**config.mk**
```make
export PLATFORM = asap7
export DESIGN_NAME = load_store_unit
export DESIGN_NICKNAME = d
export VERILOG_FILES = /design/src/rtl/load_store_unit.sv
export SDC_FILE = /design/constraint.sdc
export NUM_CORES = 1
export LEC_CHECK = 0
export BUFFER_PORTS_ARGS = -buffer_cell BUFx2_ASAP7_75t_R
export CAP_MARGIN = 20
export CORE_AREA = 1 1 20.7 25.8
export CORNER = WC
export DETAILED_ROUTE_END_ITERATION = 12
export DIE_AREA = 0 0 21.7 26.8
export GPL_TIMING_DRIVEN = 1
export PLACE_DENSITY_LB_ADDON = 0.12
export SLEW_MARGIN = 20
export SYNTH_ARGS = -nofsm -noshare
export SYNTH_HDL_FRONTEND = slang
export SYNTH_SLANG_ARGS = --single-unit
```
**constraint.sdc**
```tcl
# times in ps, capacitances in fF
create_clock -name clk -period 820 [get_ports clk]
set_input_delay 0 -clock clk [delete_from_list [all_inputs] [get_ports clk]]
set_output_delay 0 -clock clk [all_outputs]
set_load 0.5 [all_outputs]
```
**src/rtl/load_store_unit.sv**
```systemverilog
// load_store_unit: turns byte/half/word loads and stores at any byte address
// into aligned word reads and writes on a word-only RAM. Narrow stores are
// read-modify-write, and an access that straddles a word boundary becomes two
// word accesses. One request is in flight at a time.
//
// Ports:
//   clk, rst                 clock, synchronous active-high reset
//   req_valid/req_ready      request handshake (ready only while idle)
//   req_write, req_funct3    store/load select, RV32I width code
//   req_addr, req_wdata      byte address (any alignment), right-justified store data
//   rsp_valid                one-cycle completion pulse
//   rsp_rdata, rsp_fault     load result / fault flag, zero unless rsp_valid
//   mem_address              aligned RAM word address
//   mem_writeData            RAM write word
//   mem_funct3               always lw/sw
//   mem_memRead/mem_memWrite RAM enables, registered and one cycle wide
//   mem_readData             combinational RAM read data
module load_store_unit #(
  parameter int unsigned MEM_SIZE = 128
) (
  input  logic        clk,
  input  logic        rst,
  input  logic        req_valid,
  output logic        req_ready,
  input  logic        req_write,
  input  logic [2:0]  req_funct3,
  input  logic [31:0] req_addr,
  input  logic [31:0] req_wdata,
  output logic        rsp_valid,
  output logic [31:0] rsp_rdata,
  output logic        rsp_fault,
  output logic [31:0] mem_address,
  output logic [31:0] mem_writeData,
  output logic [2:0]  mem_funct3,
  output logic        mem_memRead,
  output logic        mem_memWrite,
  input  logic [31:0] mem_readData
);

  typedef enum logic [2:0] {IDLE, RD0, RD1, WR0, WR1, RESP} state_t;

  state_t      state;
  logic [31:0] addr_q, wdata_q, lo_q, hi_q, wr1_data_q;
  logic [2:0]  funct3_q, size_q;
  logic        write_q;

  logic [2:0]  req_size;
  logic        req_fault;
  logic [1:0]  off;
  logic [31:0] w0, w1;
  logic        split;
  logic [63:0] data_n, merged_c;
  logic [31:0] shifted, load_c;
  logic [2:0]  pos;

  assign mem_funct3 = 3'b010;

  // Request decode: access size and fault (range check in 33 bits, no wrap)
  always_comb begin
    req_size  = 3'd4;
    req_fault = 1'b0;
    case (req_funct3)
      3'b000, 3'b100: req_size = 3'd1;
      3'b001, 3'b101: req_size = 3'd2;
      default:        req_size = 3'd4;
    endcase
    case (req_funct3)
      3'b000, 3'b001, 3'b010: req_fault = 1'b0;
      3'b100, 3'b101:         req_fault = req_write;
      default:                req_fault = 1'b1;
    endcase
    if (({1'b0, req_addr} + 33'(req_size)) > 33'(MEM_SIZE))
      req_fault = 1'b1;
  end

  assign off   = addr_q[1:0];
  assign w0    = {addr_q[31:2], 2'b00};
  assign w1    = w0 + 32'd4;
  assign split = (3'(off) + size_q) > 3'd4;

  // {hi,lo} as it will be after this cycle's read capture
  assign data_n = {(state == RD1) ? mem_readData : hi_q,
                   (state == RD0) ? mem_readData : lo_q};

  // Store merge: insert size bytes at byte offset off, little-endian
  always_comb begin
    merged_c = data_n;
    pos      = 3'd0;
    for (int i = 0; i < 4; i++) begin
      if (3'(i) < size_q) begin
        pos = 3'(off) + 3'(i);
        merged_c[{pos, 3'b000} +: 8] = wdata_q[8*i +: 8];
      end
    end
  end

  // Load extract with sign/zero extension
  always_comb begin
    shifted = 32'(data_n >> {off, 3'b000});
    case (funct3_q)
      3'b000:  load_c = {{24{shifted[7]}}, shifted[7:0]};
      3'b001:  load_c = {{16{shifted[15]}}, shifted[15:0]};
      3'b100:  load_c = {24'd0, shifted[7:0]};
      3'b101:  load_c = {16'd0, shifted[15:0]};
      default: load_c = shifted;
    endcase
  end

  // Control FSM with registered outputs
  always_ff @(posedge clk) begin
    if (rst) begin
      state         <= IDLE;
      req_ready     <= 1'b1;
      rsp_valid     <= 1'b0;
      rsp_rdata     <= 32'd0;
      rsp_fault     <= 1'b0;
      mem_address   <= 32'd0;
      mem_writeData <= 32'd0;
      mem_memRead   <= 1'b0;
      mem_memWrite  <= 1'b0;
      addr_q        <= 32'd0;
      wdata_q       <= 32'd0;
      lo_q          <= 32'd0;
      hi_q          <= 32'd0;
      wr1_data_q    <= 32'd0;
      funct3_q      <= 3'd0;
      size_q        <= 3'd0;
      write_q       <= 1'b0;
    end else begin
      rsp_valid    <= 1'b0;
      rsp_rdata    <= 32'd0;
      rsp_fault    <= 1'b0;
      mem_memRead  <= 1'b0;
      mem_memWrite <= 1'b0;
      case (state)
        IDLE: begin
          if (req_valid) begin
            addr_q    <= req_addr;
            wdata_q   <= req_wdata;
            funct3_q  <= req_funct3;
            size_q    <= req_size;
            write_q   <= req_write;
            req_ready <= 1'b0;
            if (req_fault) begin
              state     <= RESP;
              rsp_valid <= 1'b1;
              rsp_fault <= 1'b1;
            end else begin
              state       <= RD0;
              mem_address <= {req_addr[31:2], 2'b00};
              mem_memRead <= 1'b1;
            end
          end
        end
        RD0, RD1: begin
          if (state == RD0) lo_q <= mem_readData;
          else              hi_q <= mem_readData;
          if (state == RD0 && split) begin
            state       <= RD1;
            mem_address <= w1;
            mem_memRead <= 1'b1;
          end else if (write_q) begin
            state         <= WR0;
            wr1_data_q    <= merged_c[63:32];
            mem_address   <= w0;
            mem_writeData <= merged_c[31:0];
            mem_memWrite  <= 1'b1;
          end else begin
            state     <= RESP;
            rsp_valid <= 1'b1;
            rsp_rdata <= load_c;
          end
        end
        WR0: begin
          if (split) begin
            state         <= WR1;
            mem_address   <= w1;
            mem_writeData <= wr1_data_q;
            mem_memWrite  <= 1'b1;
          end else begin
            state     <= RESP;
            rsp_valid <= 1'b1;
          end
        end
        WR1: begin
          state     <= RESP;
          rsp_valid <= 1'b1;
        end
        RESP: begin
          state     <= IDLE;
          req_ready <= 1'b1;
        end
        default: begin
          state     <= IDLE;
          req_ready <= 1'b1;
        end
      endcase
    end
  end

endmodule

```
**asap7_excerpts/config.mk**
```make
# Some lines of asap7/config.mk
# A value set with ?= is a default, which the design's own settings replace.
export DONT_USE_CELLS          = *x1p*_ASAP7* *xp*_ASAP7*
export DONT_USE_CELLS          += SDF* ICG*
export PLACE_DENSITY ?= 0.60
export MIN_ROUTING_LAYER       ?= M2
export MIN_CLK_ROUTING_LAYER   ?= M4
export MAX_ROUTING_LAYER       ?= M7
```
**asap7_excerpts/tech.lef**
```lef
# Some lines of asap7/lef/asap7_tech_1x_201209.lef
LAYER M2
  TYPE ROUTING ;
  DIRECTION HORIZONTAL ;
  WIDTH 0.018 ;
  PITCH 0.045 0.036 ;
END M2
LAYER M3
  TYPE ROUTING ;
  DIRECTION VERTICAL ;
  PITCH 0.036 ;
  WIDTH 0.018 ;
END M3
LAYER M4
  TYPE ROUTING ;
  DIRECTION HORIZONTAL ;
  PITCH 0.048 ;
  WIDTH 0.024 ;
END M4
LAYER M5
  TYPE ROUTING ;
  DIRECTION VERTICAL ;
  PITCH 0.048 ;
  WIDTH 0.024 ;
END M5
LAYER M6
  TYPE ROUTING ;
  DIRECTION HORIZONTAL ;
  PITCH 0.064 ;
  WIDTH 0.032 ;
END M6
LAYER M7
  TYPE ROUTING ;
  DIRECTION VERTICAL ;
  PITCH 0.064 ;
  WIDTH 0.032 ;
  TYPE ROUTING ;
  DIRECTION VERTICAL ;
END M7
# Some lines of asap7/lef/asap7sc7p5t_28_R_1x_220121a.lef
SITE asap7sc7p5t
  CLASS CORE ;
  SIZE 0.054 BY 0.270 ;
END asap7sc7p5t
```
**asap7_excerpts/setRC.tcl**
```tcl
# Some lines of asap7/setRC.tcl
# kohm/um and fF/um, for estimates until the routed wires are extracted.
set_layer_rc -layer M2 -resistance 4.62311E-02 -capacitance 1.84542E-01
set_layer_rc -layer M3 -resistance 3.63251E-02 -capacitance 1.53955E-01
set_layer_rc -layer M4 -resistance 2.03083E-02 -capacitance 1.89434E-01
set_layer_rc -layer M5 -resistance 1.93005E-02 -capacitance 1.71593E-01
set_layer_rc -layer M6 -resistance 1.18619E-02 -capacitance 1.76146E-01
set_layer_rc -layer M7 -resistance 1.25311E-02 -capacitance 1.47030E-01
set_wire_rc -signal -resistance 3.23151E-02 -capacitance 1.73323E-01
set_wire_rc -clock -resistance 5.13971E-02 -capacitance 1.44549E-01
```
**asap7_excerpts/cells.lib**
```liberty
/* An excerpt, not the whole library; the values are those that the flow read. Cells: for some kinds
   of gate, the type with the most total area after synthesis of run 1. It also covers part of the
   worst setup path after synthesis of run 1. Delay tables are given for some arcs of that path, cut
   to the rows and columns near its slews and loads. Of an arc's conditions, only those that set its
   delay on the path are kept. Further tables are examples, with their first few index points only.
   Units and nominal conditions, the same in each file, are given once. Everything else is left out.
   */
/* asap7/lib/NLDM/asap7sc7p5t_AO_RVT_SS_nldm_211120.lib.gz */
library (asap7sc7p5t_AO_RVT_SS_nldm_211120) {
  delay_model : table_lookup;
  capacitive_load_unit (1,ff);
  leakage_power_unit : "1pW";
  time_unit : "1ps";
  voltage_unit : "1V";
  nom_temperature : 100;
  nom_voltage : 0.63;
  operating_conditions (PVT_0P63V_100C) {
    process : 1;
    temperature : 100;
    voltage : 0.63;
  }
  lu_table_template (delay_template_7x7_x1) {
    variable_1 : input_net_transition;
    variable_2 : total_output_net_capacitance;
  }
  cell (AO221x1_ASAP7_75t_R) {
    area : 0.1458;
    pin (Y) {
      direction : output;
      function : "(A1 * A2) + (B1 * B2) + (C)";
      timing () {
        related_pin : "B2";
        timing_sense : positive_unate;
        timing_type : combinational;
        when : "(A1 * !A2 * B1 * !C)";
        cell_rise (delay_template_7x7_x1) {
          index_1 ("10, 20");
          index_2 ("0.72, 1.44, 2.88");
          values ( \
            "34.6138, 40.4949, 50.7169", \
            "37.059, 42.929, 53.1668" \
          );
        }
      }
    }
    pin (A1) {
      direction : input;
      capacitance : 0.437155;
    }
    pin (A2) {
      direction : input;
      capacitance : 0.404668;
    }
    pin (B1) {
      direction : input;
      capacitance : 0.483656;
    }
    pin (B2) {
      direction : input;
      capacitance : 0.451061;
    }
    pin (C) {
      direction : input;
      capacitance : 0.447895;
    }
  }
}
/* asap7/lib/NLDM/asap7sc7p5t_INVBUF_RVT_SS_nldm_220122.lib.gz */
library (asap7sc7p5t_INVBUF_RVT_SS_nldm_211120) {
  lu_table_template (delay_template_7x7_x1) {
    variable_1 : input_net_transition;
    variable_2 : total_output_net_capacitance;
  }
  cell (BUFx2_ASAP7_75t_R) {
    area : 0.0729;
    leakage_power () {
      value : 1885.9;
    }
    pin (Y) {
      direction : output;
      function : "A";
    }
    pin (A) {
      direction : input;
      capacitance : 0.5065;
    }
  }
  cell (BUFx6f_ASAP7_75t_R) {
    area : 0.1458;
    pin (Y) {
      direction : output;
      function : "A";
      timing () {
        related_pin : "A";
        timing_sense : positive_unate;
        timing_type : combinational;
        cell_fall (delay_template_7x7_x1) {
          index_1 ("20, 40");
          index_2 ("2.88, 5.76, 11.52, 23.04");
          values ( \
            "28.8082, 32.1925, 37.8381, 47.8333", \
            "35.6888, 39.0962, 44.7122, 54.6717" \
          );
        }
      }
    }
    pin (A) {
      direction : input;
      capacitance : 1.11924;
    }
  }
}
/* asap7/lib/NLDM/asap7sc7p5t_OA_RVT_SS_nldm_211120.lib.gz */
library (asap7sc7p5t_OA_RVT_SS_nldm_211120) {
  lu_table_template (delay_template_7x7_x1) {
    variable_1 : input_net_transition;
    variable_2 : total_output_net_capacitance;
  }
  cell (OA211x2_ASAP7_75t_R) {
    area : 0.11664;
    leakage_power () {
      value : 2244.72;
    }
    pin (Y) {
      direction : output;
      function : "(A1 * B * C) + (A2 * B * C)";
    }
    pin (A1) {
      direction : input;
      capacitance : 0.452518;
    }
    pin (A2) {
      direction : input;
      capacitance : 0.481403;
    }
    pin (B) {
      direction : input;
      capacitance : 0.364942;
    }
    pin (C) {
      direction : input;
      capacitance : 0.375156;
    }
  }
  cell (OA21x2_ASAP7_75t_R) {
    area : 0.10206;
    pin (Y) {
      direction : output;
      function : "(A1 * B) + (A2 * B)";
      timing () {
        related_pin : "A1";
        timing_sense : positive_unate;
        timing_type : combinational;
        cell_rise (delay_template_7x7_x1) {
          index_1 ("10, 20");
          index_2 ("1.44, 2.88, 5.76");
          values ( \
            "31.7284, 37.5386, 47.669", \
            "35.1807, 40.9632, 51.1013" \
          );
        }
      }
    }
    pin (A1) {
      direction : input;
      capacitance : 0.513005;
    }
    pin (A2) {
      direction : input;
      capacitance : 0.542924;
    }
    pin (B) {
      direction : input;
      capacitance : 0.531608;
    }
  }
}
/* asap7/lib/NLDM/asap7sc7p5t_SEQ_RVT_SS_nldm_220123.lib */
library (asap7sc7p5t_SEQ_RVT_SS_nldm_220123) {
  lu_table_template (delay_template_7x7) {
    variable_1 : input_net_transition;
    variable_2 : total_output_net_capacitance;
  }
  power_lut_template (passive_power_template_7x1) {
    variable_1 : input_transition_time;
  }
  cell (DFFHQNx1_ASAP7_75t_R) {
    area : 0.2916;
    leakage_power () {
      value : 3148.24;
    }
    pin (QN) {
      direction : output;
      function : "IQN";
      timing () {
        related_pin : "CLK";
        timing_sense : non_unate;
        timing_type : rising_edge;
        cell_fall (delay_template_7x7) {
          index_1 ("5, 10, 20");
          index_2 ("0.72, 1.44, 2.88");
          values ( \
            "68.9433, 77.2515, 90.3294", \
            "70.7562, 79.0601, 92.1511", \
            "74.375, 82.6789, 95.7604" \
          );
        }
      }
    }
    pin (CLK) {
      direction : input;
      capacitance : 0.446638;
      internal_power () {
        when : "(!D * !QN)";
        fall_power (passive_power_template_7x1) {
          index_1 ("5, 10, 20");
          values ( \
            "0.451302, 0.449199, 0.445102" \
          );
        }
      }
    }
    pin (D) {
      direction : input;
      capacitance : 0.524726;
    }
    ff (IQN,IQNN) {
      clocked_on : "CLK";
      next_state : "!D";
    }
  }
}
/* asap7/lib/NLDM/asap7sc7p5t_SIMPLE_RVT_SS_nldm_211120.lib.gz */
library (asap7sc7p5t_SIMPLE_RVT_SS_nldm_211120) {
  lu_table_template (delay_template_7x7_x1) {
    variable_1 : input_net_transition;
    variable_2 : total_output_net_capacitance;
  }
  cell (AND3x1_ASAP7_75t_R) {
    area : 0.08748;
    pin (Y) {
      direction : output;
      function : "(A * B * C)";
      timing () {
        related_pin : "C";
        timing_sense : positive_unate;
        timing_type : combinational;
        cell_rise (delay_template_7x7_x1) {
          index_1 ("5, 10, 20");
          index_2 ("0.72, 1.44, 2.88");
          values ( \
            "34.1671, 40.0659, 50.325", \
            "35.3801, 41.2775, 51.5243", \
            "37.4584, 43.3285, 53.571" \
          );
        }
      }
    }
    pin (A) {
      direction : input;
      capacitance : 0.548668;
    }
    pin (B) {
      direction : input;
      capacitance : 0.511133;
    }
    pin (C) {
      direction : input;
      capacitance : 0.510343;
    }
  }
  cell (OR5x2_ASAP7_75t_R) {
    area : 0.13122;
    pin (Y) {
      direction : output;
      function : "(A) + (B) + (C) + (D) + (E)";
      timing () {
        related_pin : "A";
        timing_sense : positive_unate;
        timing_type : combinational;
        cell_fall (delay_template_7x7_x1) {
          index_1 ("5, 10, 20, 40");
          index_2 ("1.44, 2.88, 5.76");
          values ( \
            "74.7608, 82.9185, 95.4807", \
            "75.4099, 83.5566, 96.1762", \
            "77.0327, 85.1928, 97.7603", \
            "81.0107, 89.154, 101.778" \
          );
        }
      }
    }
    pin (A) {
      direction : input;
      capacitance : 0.482378;
    }
    pin (B) {
      direction : input;
      capacitance : 0.432073;
    }
    pin (C) {
      direction : input;
      capacitance : 0.430421;
    }
    pin (D) {
      direction : input;
      capacitance : 0.432765;
    }
    pin (E) {
      direction : input;
      capacitance : 0.470521;
    }
  }
  cell (XOR2x2_ASAP7_75t_R) {
    area : 0.16038;
    pin (Y) {
      direction : output;
      function : "(A * !B) + (!A * B)";
      timing () {
        related_pin : "B";
        timing_sense : negative_unate;
        timing_type : combinational;
        when : "A";
        cell_rise (delay_template_7x7_x1) {
          index_1 ("10, 20, 40, 80");
          index_2 ("1.44, 2.88, 5.76");
          values ( \
            "49.7618, 55.7399, 66.0487", \
            "53.2917, 59.2748, 69.5745", \
            "59.9333, 65.8999, 76.2168", \
            "69.838, 75.7896, 86.1243" \
          );
        }
      }
    }
    pin (A) {
      direction : input;
      capacitance : 0.847255;
    }
    pin (B) {
      direction : input;
      capacitance : 0.901156;
    }
  }
}
```
# ---- Word level (Yosys, flattened, before mapping)
# Cells that the tools add are included.
dict set report totals {
  output_inout_bits 104
  reg_bits 271
  input_bits 103
}
dict set report op_classes {
  n_shift 9
  n_eq_ne 17
  n_mux 46
  order_cmp 6
  reduce_logical 20
  n_addsub 10
  bitwise 5
}
# operator n
set ops {}
lappend ops {{$mux 32} 10}
lappend ops {{$bwmux 64} 4}
lappend ops {{$mux 64} 4}
lappend ops {{$shift 8x8->64 const A} 4}
lappend ops {{$shiftx 8x8->64} 4}
lappend ops {{$pmux 32 s4} 1}
lappend ops {{$pmux 32 s3} 1}
lappend ops {{$pmux 32 s2} 1}
lappend ops {{$shr 64x5->32} 1}
lappend ops {{$add 32x3->33} 1}
lappend ops {{$gt 33x8->1 const B} 1}
lappend ops {{$add 32x3->32 const B} 1}
lappend ops {{$neg 6->8} 3}
lappend ops {{$eq 3x3->1 const B} 5}
lappend ops {{$mux 1} 14}
lappend ops {{$mux 3} 4}
lappend ops {{$pmux 3 s4} 1}
lappend ops {{$ne 2x2->1 const B} 5}
lappend ops {{$reduce_or 2->1} 5}
lappend ops {{$eq 3x1->1 const B} 3}
lappend ops {{$eq 3x2->1 const B} 3}
lappend ops {{$logic_not 3->1} 3}
lappend ops {{$neg 5->8} 1}
lappend ops {{$pmux 1 s2} 4}
lappend ops {{19 further kinds} 29}

# ---- Logic depth before layout (Yosys ltp)
# Gate-level depths: netlist of run 1.
dict set report depth {
  ltp_word 13
  mapped_depth 12
  depth_no_buf 8
}

# ---- Worst setup path after synthesis of run 1
# OpenSTA, ideal clock, no wires.
dict set report synth_timing {
  path_kind {register to register}
  startpoint {register addr_q[2]}
  endpoint {register mem_address[25]}
  setup_ps 28.3
  t_required_ps 791.7
  period_less_slack_ps 622.0
  path_buffers 2
  t_arrival_ps 593.7
  slack_ps 198.0
  stages_incl_launch_ff 11
  path_cell_list {DFFHQNx1 BUFx6f OR5x2 OR5x2 OR3x1 BUFx6f OR3x1 XOR2x2 AO221x1 AND3x1 OA21x2}
}
dict set report synth_via {
  elab_chain_cells 3
  elab_cells_between_ends 4
  cone_classes {1 x add/sub; 3 x mux}
}
# item line
set synth_lines {}
lappend synth_lines {{start: declaration} 43} ;# logic [31:0] addr_q, wdata_q, lo_q, hi_q, wr1_data_q;
lappend synth_lines {{start signal: assignment} 138} ;# addr_q <= req_addr;
lappend synth_lines {{$add 32x3->32 (*)} 78} ;# assign w1 = w0 + 32'd4;
lappend synth_lines {{$mux 32 (on tied branches)} {175, 158}}
lappend synth_lines {{$pmux 32 s3 (*)} 135} ;# case (state)
lappend synth_lines {{end signal: assignment} 150} ;# mem_address <= {req_addr[31:2], 2'b00};
lappend synth_lines {{end signal: assignment} 160} ;# mem_address <= w1;
lappend synth_lines {{end signal: assignment} 177} ;# mem_address <= w1;
lappend synth_lines {{end: declaration} 32} ;# output logic [31:0] mem_address,
# Mark *: on every way between the ends. The rest lies on a longest branch, timed or not. The select of a mux whose other input is x is not followed.
# A chain may end at the register's enable or synchronous reset.

# ---- Final worst setup path of run 1
dict set report layout_timing {
  startpoint {register size_q[2]}
  endpoint {register wr1_data_q[20]}
}
dict set report layout_via {
  elab_chain_cells 8
  elab_cells_between_ends 16
  cone_classes {1 x add/sub; 5 x order compare; 7 x mux; 1 x bitwise; 2 x reduce/logical}
}
# item line
set layout_lines {}
lappend layout_lines {{start: declaration} 44} ;# logic [2:0] funct3_q, size_q;
lappend layout_lines {{start signal: assignment} 141} ;# size_q <= req_size;
lappend layout_lines {{$lt 1x3->1} 90} ;# if (3'(i) < size_q) begin
lappend layout_lines {{$mux 64} 90}
lappend layout_lines {{$bwmux 64} 92} ;# merged_c[{pos, 3'b000} +: 8] = wdata_q[8*i +: 8];
lappend layout_lines {{$mux 64} 90}
lappend layout_lines {{$bwmux 64} 92}
lappend layout_lines {{$mux 64} 90}
lappend layout_lines {{$bwmux 64} 92}
lappend layout_lines {{$mux 64} 90}
lappend layout_lines {{end signal: assignment} 164} ;# wr1_data_q <= merged_c[63:32];
lappend layout_lines {{end: declaration} 43}
# Several ways; a longest one is shown, not always the timed one.

# ---- The excerpt's cells in the synthesized netlist of run 1
# cell n total_area_um2
set synth_cells_by_type {}
lappend synth_cells_by_type {DFFHQNx1 268 78.149}
lappend synth_cells_by_type {OA211x2 194 22.628}
lappend synth_cells_by_type {BUFx2 254 18.517}
lappend synth_cells_by_type {OA21x2 89 9.083}
lappend synth_cells_by_type {AO221x1 32 4.666}
lappend synth_cells_by_type {AND3x1 46 4.024}
lappend synth_cells_by_type {XOR2x2 4 0.642}
lappend synth_cells_by_type {OR5x2 3 0.394}
lappend synth_cells_by_type {BUFx6f 2 0.292}
lappend synth_cells_by_type {{types not in the excerpt (34)} 1074 100.252}
lappend synth_cells_by_type {total 1966 238.645}

# ---- Cell delays on the worst setup path before layout of run 1
# OpenSTA, ideal clock, no wires.
dict set report synth_path_start {
  path_kind {register to register}
  launch_clk_at_ps 0.0
}
# cell pins edge_in_out in_slew_ps fanout load_fF arc_delay_ps
set synth_arcs {}
lappend synth_arcs {DFFHQNx1 CLK->QN rise->fall 0.0 1 1.12 71.7}
lappend synth_arcs {BUFx6f A->Y fall->fall 35.8 7 4.74 36.5}
lappend synth_arcs {OR5x2 A->Y fall->fall 15.8 5 3.54 87.4}
lappend synth_arcs {OR5x2 C->Y fall->fall 44.9 7 3.97 103.3}
lappend synth_arcs {OR3x1 B->Y fall->fall 47.2 1 1.12 54.4}
lappend synth_arcs {BUFx6f A->Y fall->fall 24.2 9 6.36 34.2}
lappend synth_arcs {OR3x1 C->Y fall->fall 18.1 3 1.78 53.6}
lappend synth_arcs {XOR2x2 B->Y fall->rise 30.1 1 0.45 52.5}
lappend synth_arcs {AO221x1 B2->Y rise->rise 14.3 1 0.51 33.9}
lappend synth_arcs {AND3x1 C->Y rise->rise 18.8 1 0.51 35.5}
lappend synth_arcs {OA21x2 A1->Y rise->rise 17.6 1 0.52 30.7}
dict set report synth_path_end {
  t_arrival_ps 593.7
  t_required_ps 791.7
  slack_ps 198.0
}

==> reports/metrics.csv, run 1 <==
metric,value,unit
# setup viols final,0,
setup ws final,124.3,ps
Final Power,972.1,µW
TNS Setup,0,ps
DP Area,242.2,µm²
CP arrival,785,ps
power per cell area,3640,nW/µm²
Worst Hold Class,input pin to flop,
Syn. warnings,1,
CTS Buf Count,16,
total track usage,0.1349,
min Tclk post-route,695.7,ps
M3 WL,3579,µm
skew final,13.21,ps
Main synth FF type,DFFHQNx1,
Vias,19070,
# DRC,0,
sequential element share of the synthesized area,0.3275,
Initial Util,0.4941,
Worst-Margin Slew,248.9,ps
Routed WL,6769,µm
Syn Area/Cell,0.1214,µm²
DR WL/cell,2.832,µm
first-pass GRT wire length,9931,µm
number of library cell types mapped by synthesis,43,
Port Buf Inserts,201,
compound-gate portion of the synthesized area,0.3244,
f_max,1437,MHz
Async SR Flop Fraction,0,
First-pass DRT Iterations,6,
fin nets,2301,
Crit path required time,910,ps
worst rel slew slack,0.2223,
DRT iter0 DRCs,448,
Final Instance Area,267.0,µm²
die height,26.80,µm
Final Hold Vio Count,0,
row cnt,91,
die footprint,581.6,µm²
Antenna Cells,0,
critical path type,flop to flop,
leakage power,3407,nW
CTS tree,built,
Post-DP HPWL,4968,µm
"area leader, netlist",DFFHQNx1,
Syn Inst Count,1966,
R2R depth,8,
VDD IR max,1.401,mV
vias in the first global route,17030,
Adder-Cell Fraction of Synth Area,0,
layout cell share with drive strength beyond 1,0.4538,
xor-xnor portion of the synthesized cell area,0.008737,
largest family of logic cells by synthesized area,compound AO/OA/AOI/OAI gates,
Final Util,0.5529,
CTS max path bufs,3,
max cap viols,0,
Clock Pin Slew Worst Setup and Hold Paths,27,ps
worst skew pair latency,124,ps
RePlAce Congestion,0.6239,
Die X,21.70,µm
clk sinks,268,
hold depth,5,
simple-gate share of the synthesized area,0.2207,
Tcrit/Tclk final,0.8485,
IO Count,207,
core area,482.9,µm²
total grt overflow,0,
Vias/cell,7.980,
Startpoint Class,flop,
Syn-to-layout area delta,11.90,%
pre-CTS setup slack,140.8,ps
clock root cell,BUFx8,
post-cts resize count,0,
status,finished clean,
H-tree Lvls,1,
largest net degree at the start of global routing,87,
M4 wire len,543,µm
cell area after synthesis,238.6,µm²
post-synth top area share,0.3275,
DRT M2 WL,2380,µm
Yosys reg bits,268,
CP max FO,24,
Detail Route Antenna Nets,0,
top post-synthesis cells by area,"DFFHQNx1, OA211x2, BUFx2",
Worst Setup End Kind,flop,
Pins Over Slew Limit,0,
RSZ-0062 raised after global routing,false,
[critical path, cell delays in order, from the launching register on]
cell	delay [ps]
DFFHQNx1	88
INVx1	69
XNOR2x2	77
OR3x1	81
AO21x1	56
BUFx2	75
AND2x2	100
OA211x2	87
AOI211x1	24
[final cells by class]
| type | count | area [µm²] |
|---|---|---|
| Fill cell | 2572 | 215.9 |
| Multi-Input combinational cell | 1237 | 132.2 |
| Sequential cell | 268 | 78.19 |
| Timing Repair Buffer | 479 | 36.20 |
| Inverter | 191 | 8.413 |
| Clock buffer | 27 | 6.459 |
| Tap cell | 182 | 5.307 |
| Tie cell | 5 | 0.2187 |
| Clock inverter | 1 | 0.07290 |
[flip-flops by register name, summed over array words and instances, names as in the netlist, 3 cells and up]
register and cells:
wdata_q 32, rsp_rdata 32, state 3, addr_q 32, wr1_data_q 32, mem_address 30, hi_q 32, lo_q 32
size_q 3, mem_writeData 32
[cell families (layout without fill, tap and decap cells)]
kind of cell	after synthesis	in the layout
flip-flops	268	268
XOR/XNOR	13	13
buffers and inverters	459	698
other	2	5
AND/OR/NAND/NOR	580	580
AO/OA/AOI/OAI	644	644
[repair_timing]
action / in CTS / in global routing
setup buffers: 0 / 0
hold buffers: 236 / 0
endpoints found under the hold margin: 151 / 0
[power by group]
part / internal (mW) / total [mW] / switching, mW / leakage [nW]
combinational: 0.162 / 0.345 / 0.180 / 2560
clock: 0.127 / 0.234 / 0.107 / 137
sequential: 0.362 / 0.393 / 0.0303 / 710
total: 0.652 / 0.972 / 0.317 / 3410
[synth_stat cells, drive strengths merged, types with 9 or more instances]
cell      n
BUF     268
DFFHQN  268
OA211   194
INV     191
NAND2   130
AO21    109
NOR2    109
AND2     97
OA21     89
AOI21    86
OR2      75
AOI211   55
OR3      49
AND3     47
AND4     42
AO221    32
OAI21    27
AOI221   10
OR4      10
AO32      9
OR5       9
XNOR2     9
[placed cells by master, fill, tap and decap left out, drive strengths merged, types with 5 or more instances in the layout]
master | Yosys | layout
BUF | 268 | 506
DFFHQN | 268 | 268
OA211 | 194 | 194
INV | 191 | 192
NAND2 | 130 | 130
AO21 | 109 | 109
NOR2 | 109 | 109
AND2 | 97 | 97
OA21 | 89 | 89
AOI21 | 86 | 86
OR2 | 75 | 75
AOI211 | 55 | 55
OR3 | 49 | 49
AND3 | 47 | 47
AND4 | 42 | 42
AO221 | 32 | 32
OAI21 | 27 | 27
AOI221 | 10 | 10
OR4 | 10 | 10
XNOR2 | 9 | 9
AO32 | 9 | 9
OR5 | 9 | 9
OAI22 | 7 | 7
AO22 | 6 | 6
OA222 | 6 | 6
AND5 | 6 | 6
AO211 | 5 | 5
[final timing paths]
kind / start / to / slack [ps]
max reg2reg: size_q[2]$_SDFFE_PP0P_ / wr1_data_q[20]$_SDFFE_PP0P_ / 124
min: req_wdata[28] / wdata_q[28]$_SDFFE_PP0P_ / 1
max: size_q[2]$_SDFFE_PP0P_ / wr1_data_q[20]$_SDFFE_PP0P_ / 124
min reg2reg: req_ready$_SDFFE_PP1P_ / req_ready$_SDFFE_PP1P_ / 76
[routing by layer]
| layer | global-route usage | share of wire | up-vias |
|---|---|---|---|
| M7 | 0.003719 | 0.0031 | - |
| M6 | 0.0001066 | 0.00059 | 4 |
| M5 | 0.03352 | 0.035 | 6 |
| M4 | 0.02094 | 0.080 | 175 |
| M3 | 0.3025 | 0.53 | 1205 |
| M2 | 0.2891 | 0.35 | 10490 |
| M1 | - | - | 7195 |
[metrics by stage]
| step | hold slack (ps) | cells |
|---|---|---|
| finish | 1.004 | 2390 |
| global route | 0.5004 | 2390 |
| CTS | 0.1813 | 2385 |
| detailed placement | 56.22 | 2121 |
| global placement | 56.00 | 2119 |
| floorplan | 35.07 | 1969 |
No activity file was read; power rests on OpenSTA's default activity.
==> run 2: changes to the inputs <==
ABC_AREA = 1   (was unset)
clock period = 620 ps   (was 820 ps; I/O delays follow)
==> run 2 against run 1 <==
- utilization up 4.1 points
- via count rose by 4.9%
- non-clock buffer count grew 151
- first-iteration DRC count is 8.5% lower
- critical path depth rose by 1
- sequential share of layout area down 2.0 points
- combinational power rose by 62%
- critical endpoint is now mem_writeData[22]$_SDFFE_PP0P_
- largest cell class unchanged
- largest power group is now combinational logic
==> reports/metrics.csv, run 2 <==
metric,value,unit,change
status,finished clean,,unchanged
critical path's top delay family,compound AO/OA/AOI/OAI gates,,was simple AND/OR/NAND/NOR gates
post-synth top area share,0.3273,,was 0.3275
layout cell share with drive strength beyond 1,0.4382,,was 0.4538
filler instances,2705,,was 2572
DR WL/cell,2.643,µm,was 2.832 µm
most numerous cell in the Yosys netlist,DFFHQNx1,,unchanged
R2R depth,9,,was 8
Startpoint Class,flop,,unchanged
Post-DP HPWL,5271,µm,was 4968 µm
total track usage,0.1437,,was 0.1349
RePlAce Congestion,0.6484,,was 0.6239
top post-synthesis cells by area,"DFFHQNx1, OA21x2, AO21x1",,"was DFFHQNx1, OA211x2, BUFx2"
slowest CP cell,DFFHQNx1,,was AND2x2
fin nets,2602,,was 2301
Worst-Margin Slew,247.5,ps,was 248.9 ps
Vias,20020,,was 19070
Crit path required time,716,ps,was 910 ps
row cnt,91,,unchanged
Clock Pin Slew Worst Setup and Hold Paths,26,ps,was 27 ps
"most common cell after layout, fill and taps aside",BUFx2,,unchanged
worst rel slew slack,0.2265,,was 0.2223
critical path type,flop to flop,,unchanged
largest net degree at the start of global routing,63,,was 87
Async SR Flop Fraction,0,,unchanged
worst reg2reg endpoint,mem_writeData[22]$_SDFFE_PP0P_,,was wr1_data_q[20]$_SDFFE_PP0P_
Final Util,0.5941,,was 0.5529
CTS Buf Count,17,,was 16
hold depth,5,,unchanged
most frequent cells in the layout,"BUFx2, DFFHQNx1, INVx1",,"was BUFx2, DFFHQNx1, OA211x2"
IO Count,207,,unchanged
First-pass DRT Iterations,4,,was 6
cell area after synthesis,238.8,µm²,was 238.6 µm²
H-tree Lvls,1,,unchanged
CP max stage delay,107,ps,was 100 ps
CP max FO,16,,was 24
Syn Inst Count,2011,,was 1966
DRT iter0 DRCs,410,,was 448
# setup viols final,0,,unchanged
postcts setup bufs,0,,unchanged
Pins Over Slew Limit,0,,unchanged
first-pass GRT wire length,10580,µm,was 9931 µm
sequential element share of the synthesized area,0.3273,,was 0.3275
clock root cell,BUFx8,,unchanged
Syn Area/Cell,0.1187,µm²,was 0.1214 µm²
CP arrival,701,ps,was 785 ps
vias in the first global route,18530,,was 17030
buffers and inverters on the worst path,3,,was 2
core area,482.9,µm²,unchanged
CTS tree,built,,unchanged
Port Buf Inserts,201,,unchanged
power per cell area,4903,nW/µm²,was 3640 nW/µm²
Worst Setup End Kind,flop,,unchanged
Final Power,1.407,mW,was 972.1 µW
Final Hold Vio Count,0,,unchanged
die height,26.80,µm,unchanged
number of library cell types mapped by synthesis,37,,was 43
total grt overflow,0,,unchanged
clk sinks,268,,unchanged
CTS max path bufs,3,,unchanged
Routed WL,7114,µm,was 6769 µm
worst-path cell chain,"BUFx2, AND2x2, AND2x2, INVx1, AO21x1, INVx1, AO221x1, AO221x1, AOI21x1",,"was INVx1, XNOR2x2, OR3x1, AO21x1, BUFx2, AND2x2, OA211x2, AOI211x1"
Vias/cell,7.435,,was 7.980
TNS Setup,0,ps,unchanged
f_max,1653,MHz,was 1437 MHz
die footprint,581.6,µm²,unchanged
worst skew pair latency,127,ps,was 124 ps
FF-to-FF setup slack,15,ps,was 124 ps
Syn. warnings,1,,unchanged
Tcrit/Tclk final,0.9758,,was 0.8485
min Tclk post-route,605.0,ps,was 695.7 ps
Worst R2R Start,addr_q[0]$_SDFFE_PP0P_,,was size_q[2]$_SDFFE_PP0P_
WHS Endpoint,hi_q[31]$_SDFFE_PP0P_,,was wdata_q[28]$_SDFFE_PP0P_
Antenna Cells,0,,unchanged
hold path startpoint,mem_readData[31],,was req_wdata[28]
max cap viols,0,,unchanged
leakage power,3743,nW,was 3407 nW
Main synth FF type,DFFHQNx1,,unchanged
Initial Util,0.4944,,was 0.4941
Yosys reg bits,268,,unchanged
"area leader, netlist",DFFHQNx1,,unchanged
Commonest cells post-synth,"DFFHQNx1, INVx1, OA21x2",,"was DFFHQNx1, BUFx2, OA211x2"
# DRC,0,,unchanged
Detail Route Antenna Nets,0,,unchanged
Syn-to-layout area delta,20.16,%,was 11.90%
skew final,14.41,ps,was 13.21 ps
VDD IR max,1.854,mV,was 1.401 mV
Worst Hold Class,input pin to flop,,unchanged
Die X,21.70,µm,unchanged
RSZ-0062 raised after global routing,false,,unchanged
==> run 2: cell count changes in the layout (fill, tap and decap cells not counted), moves of 32 or more <==
cell / change
INVx1: +63
NAND3x1: +48
NOR2x1: +73
OA21x2: +157
BUFx2: +142
AND4x1: -39
AOI211x1: -54
OR3x1: -41
OAI21x1: +32
OA211x2: -150
OR2x2: -69
AO21x1: +83
==> run 2: timing repair <==
item | in CTS | in global routing
hold buffers | 328 | 2
hold endpoints to repair | 185 | 2
resized for setup | 0 | 2
setup endpoints to repair | 0 | 2
==> run 2: kinds of logic (layout without fill, tap and decap cells) <==
family	Yosys count	count (layout)	synth area share
compound gates	758	758	0.3415
xor+xnor	16	16	0.01075
buf+inv	429	925	0.1016
flops	268	268	0.3273
other cells	2	5	0.0003664
simple gates	538	538	0.2186
==> run 2: metrics by stage <==
stage	cells	hold slack (ps)	area [µm²]	worst slack (ps)
floorplan	2014	10.35	238.9	46.96
global route	2692	0.3457	286.9	8.184
detailed placement	2332	40.35	255.2	34.60
global placement	2330	40.63	254.5	39.46
finish	2692	4.858	286.9	14.99
CTS	2690	0.07809	286.7	10.42
==> run 2: area by class of cell <==
type                       count  area [µm²]  share of cell area
multi-input combinational   1312       136.3              0.4750
tie                            5      0.2187           0.0007623
timing repair buffer         630       47.44              0.1654
clock buffer                  26       6.794             0.02368
inverter                     265       11.85             0.04132
tap                          182       5.307             0.01850
sequential                   268       78.15              0.2724
clock inverter                 4      0.8602            0.002998
==> run 2: how the worst max path moves through the flow <==
stage | from | end | cells after the start
floorplan | addr_q[2]$_SDFFE_PP0P_ | mem_address[25]$_SDFFE_PP0P_ | 13
global placement | addr_q[0]$_SDFFE_PP0P_ | mem_writeData[22]$_SDFFE_PP0P_ | 9
detailed placement | size_q[1]$_SDFFE_PP0P_ | mem_writeData[28]$_SDFFE_PP0P_ | 11
CTS | size_q[1]$_SDFFE_PP0P_ | mem_address[10]$_SDFFE_PP0P_ | 12
global route | addr_q[0]$_SDFFE_PP0P_ | wr1_data_q[13]$_SDFFE_PP0P_ | 10
finish | addr_q[0]$_SDFFE_PP0P_ | mem_writeData[22]$_SDFFE_PP0P_ | 9
==> run 2: tightest hold or removal path: cells and delay by family <==
family,cells,cell delay [ps]
AO/OA/AOI/OAI,1,39
buffers and inverters,3,82
AND/OR/NAND/NOR,1,32
==> run 2: routing by layer <==
metal	global-route usage	share of wire	wire length (µm)	up-vias
M7	0	0	0	-
M6	0	0	0	0
M1	-	-	-	7650
M5	0.04006	0.044	310	0
M3	0.3328	0.54	3856	1297
M2	0.2946	0.33	2363	10860
M4	0.02227	0.082	585	204
==> run 2: power breakdown <==
| part | leakage, nW | total, mW | internal (mW) | switching (mW) |
|---|---|---|---|---|
| sequential | 704 | 0.515 | 0.482 | 0.0317 |
| clock | 153 | 0.334 | 0.183 | 0.151 |
| combinational | 2890 | 0.558 | 0.247 | 0.307 |
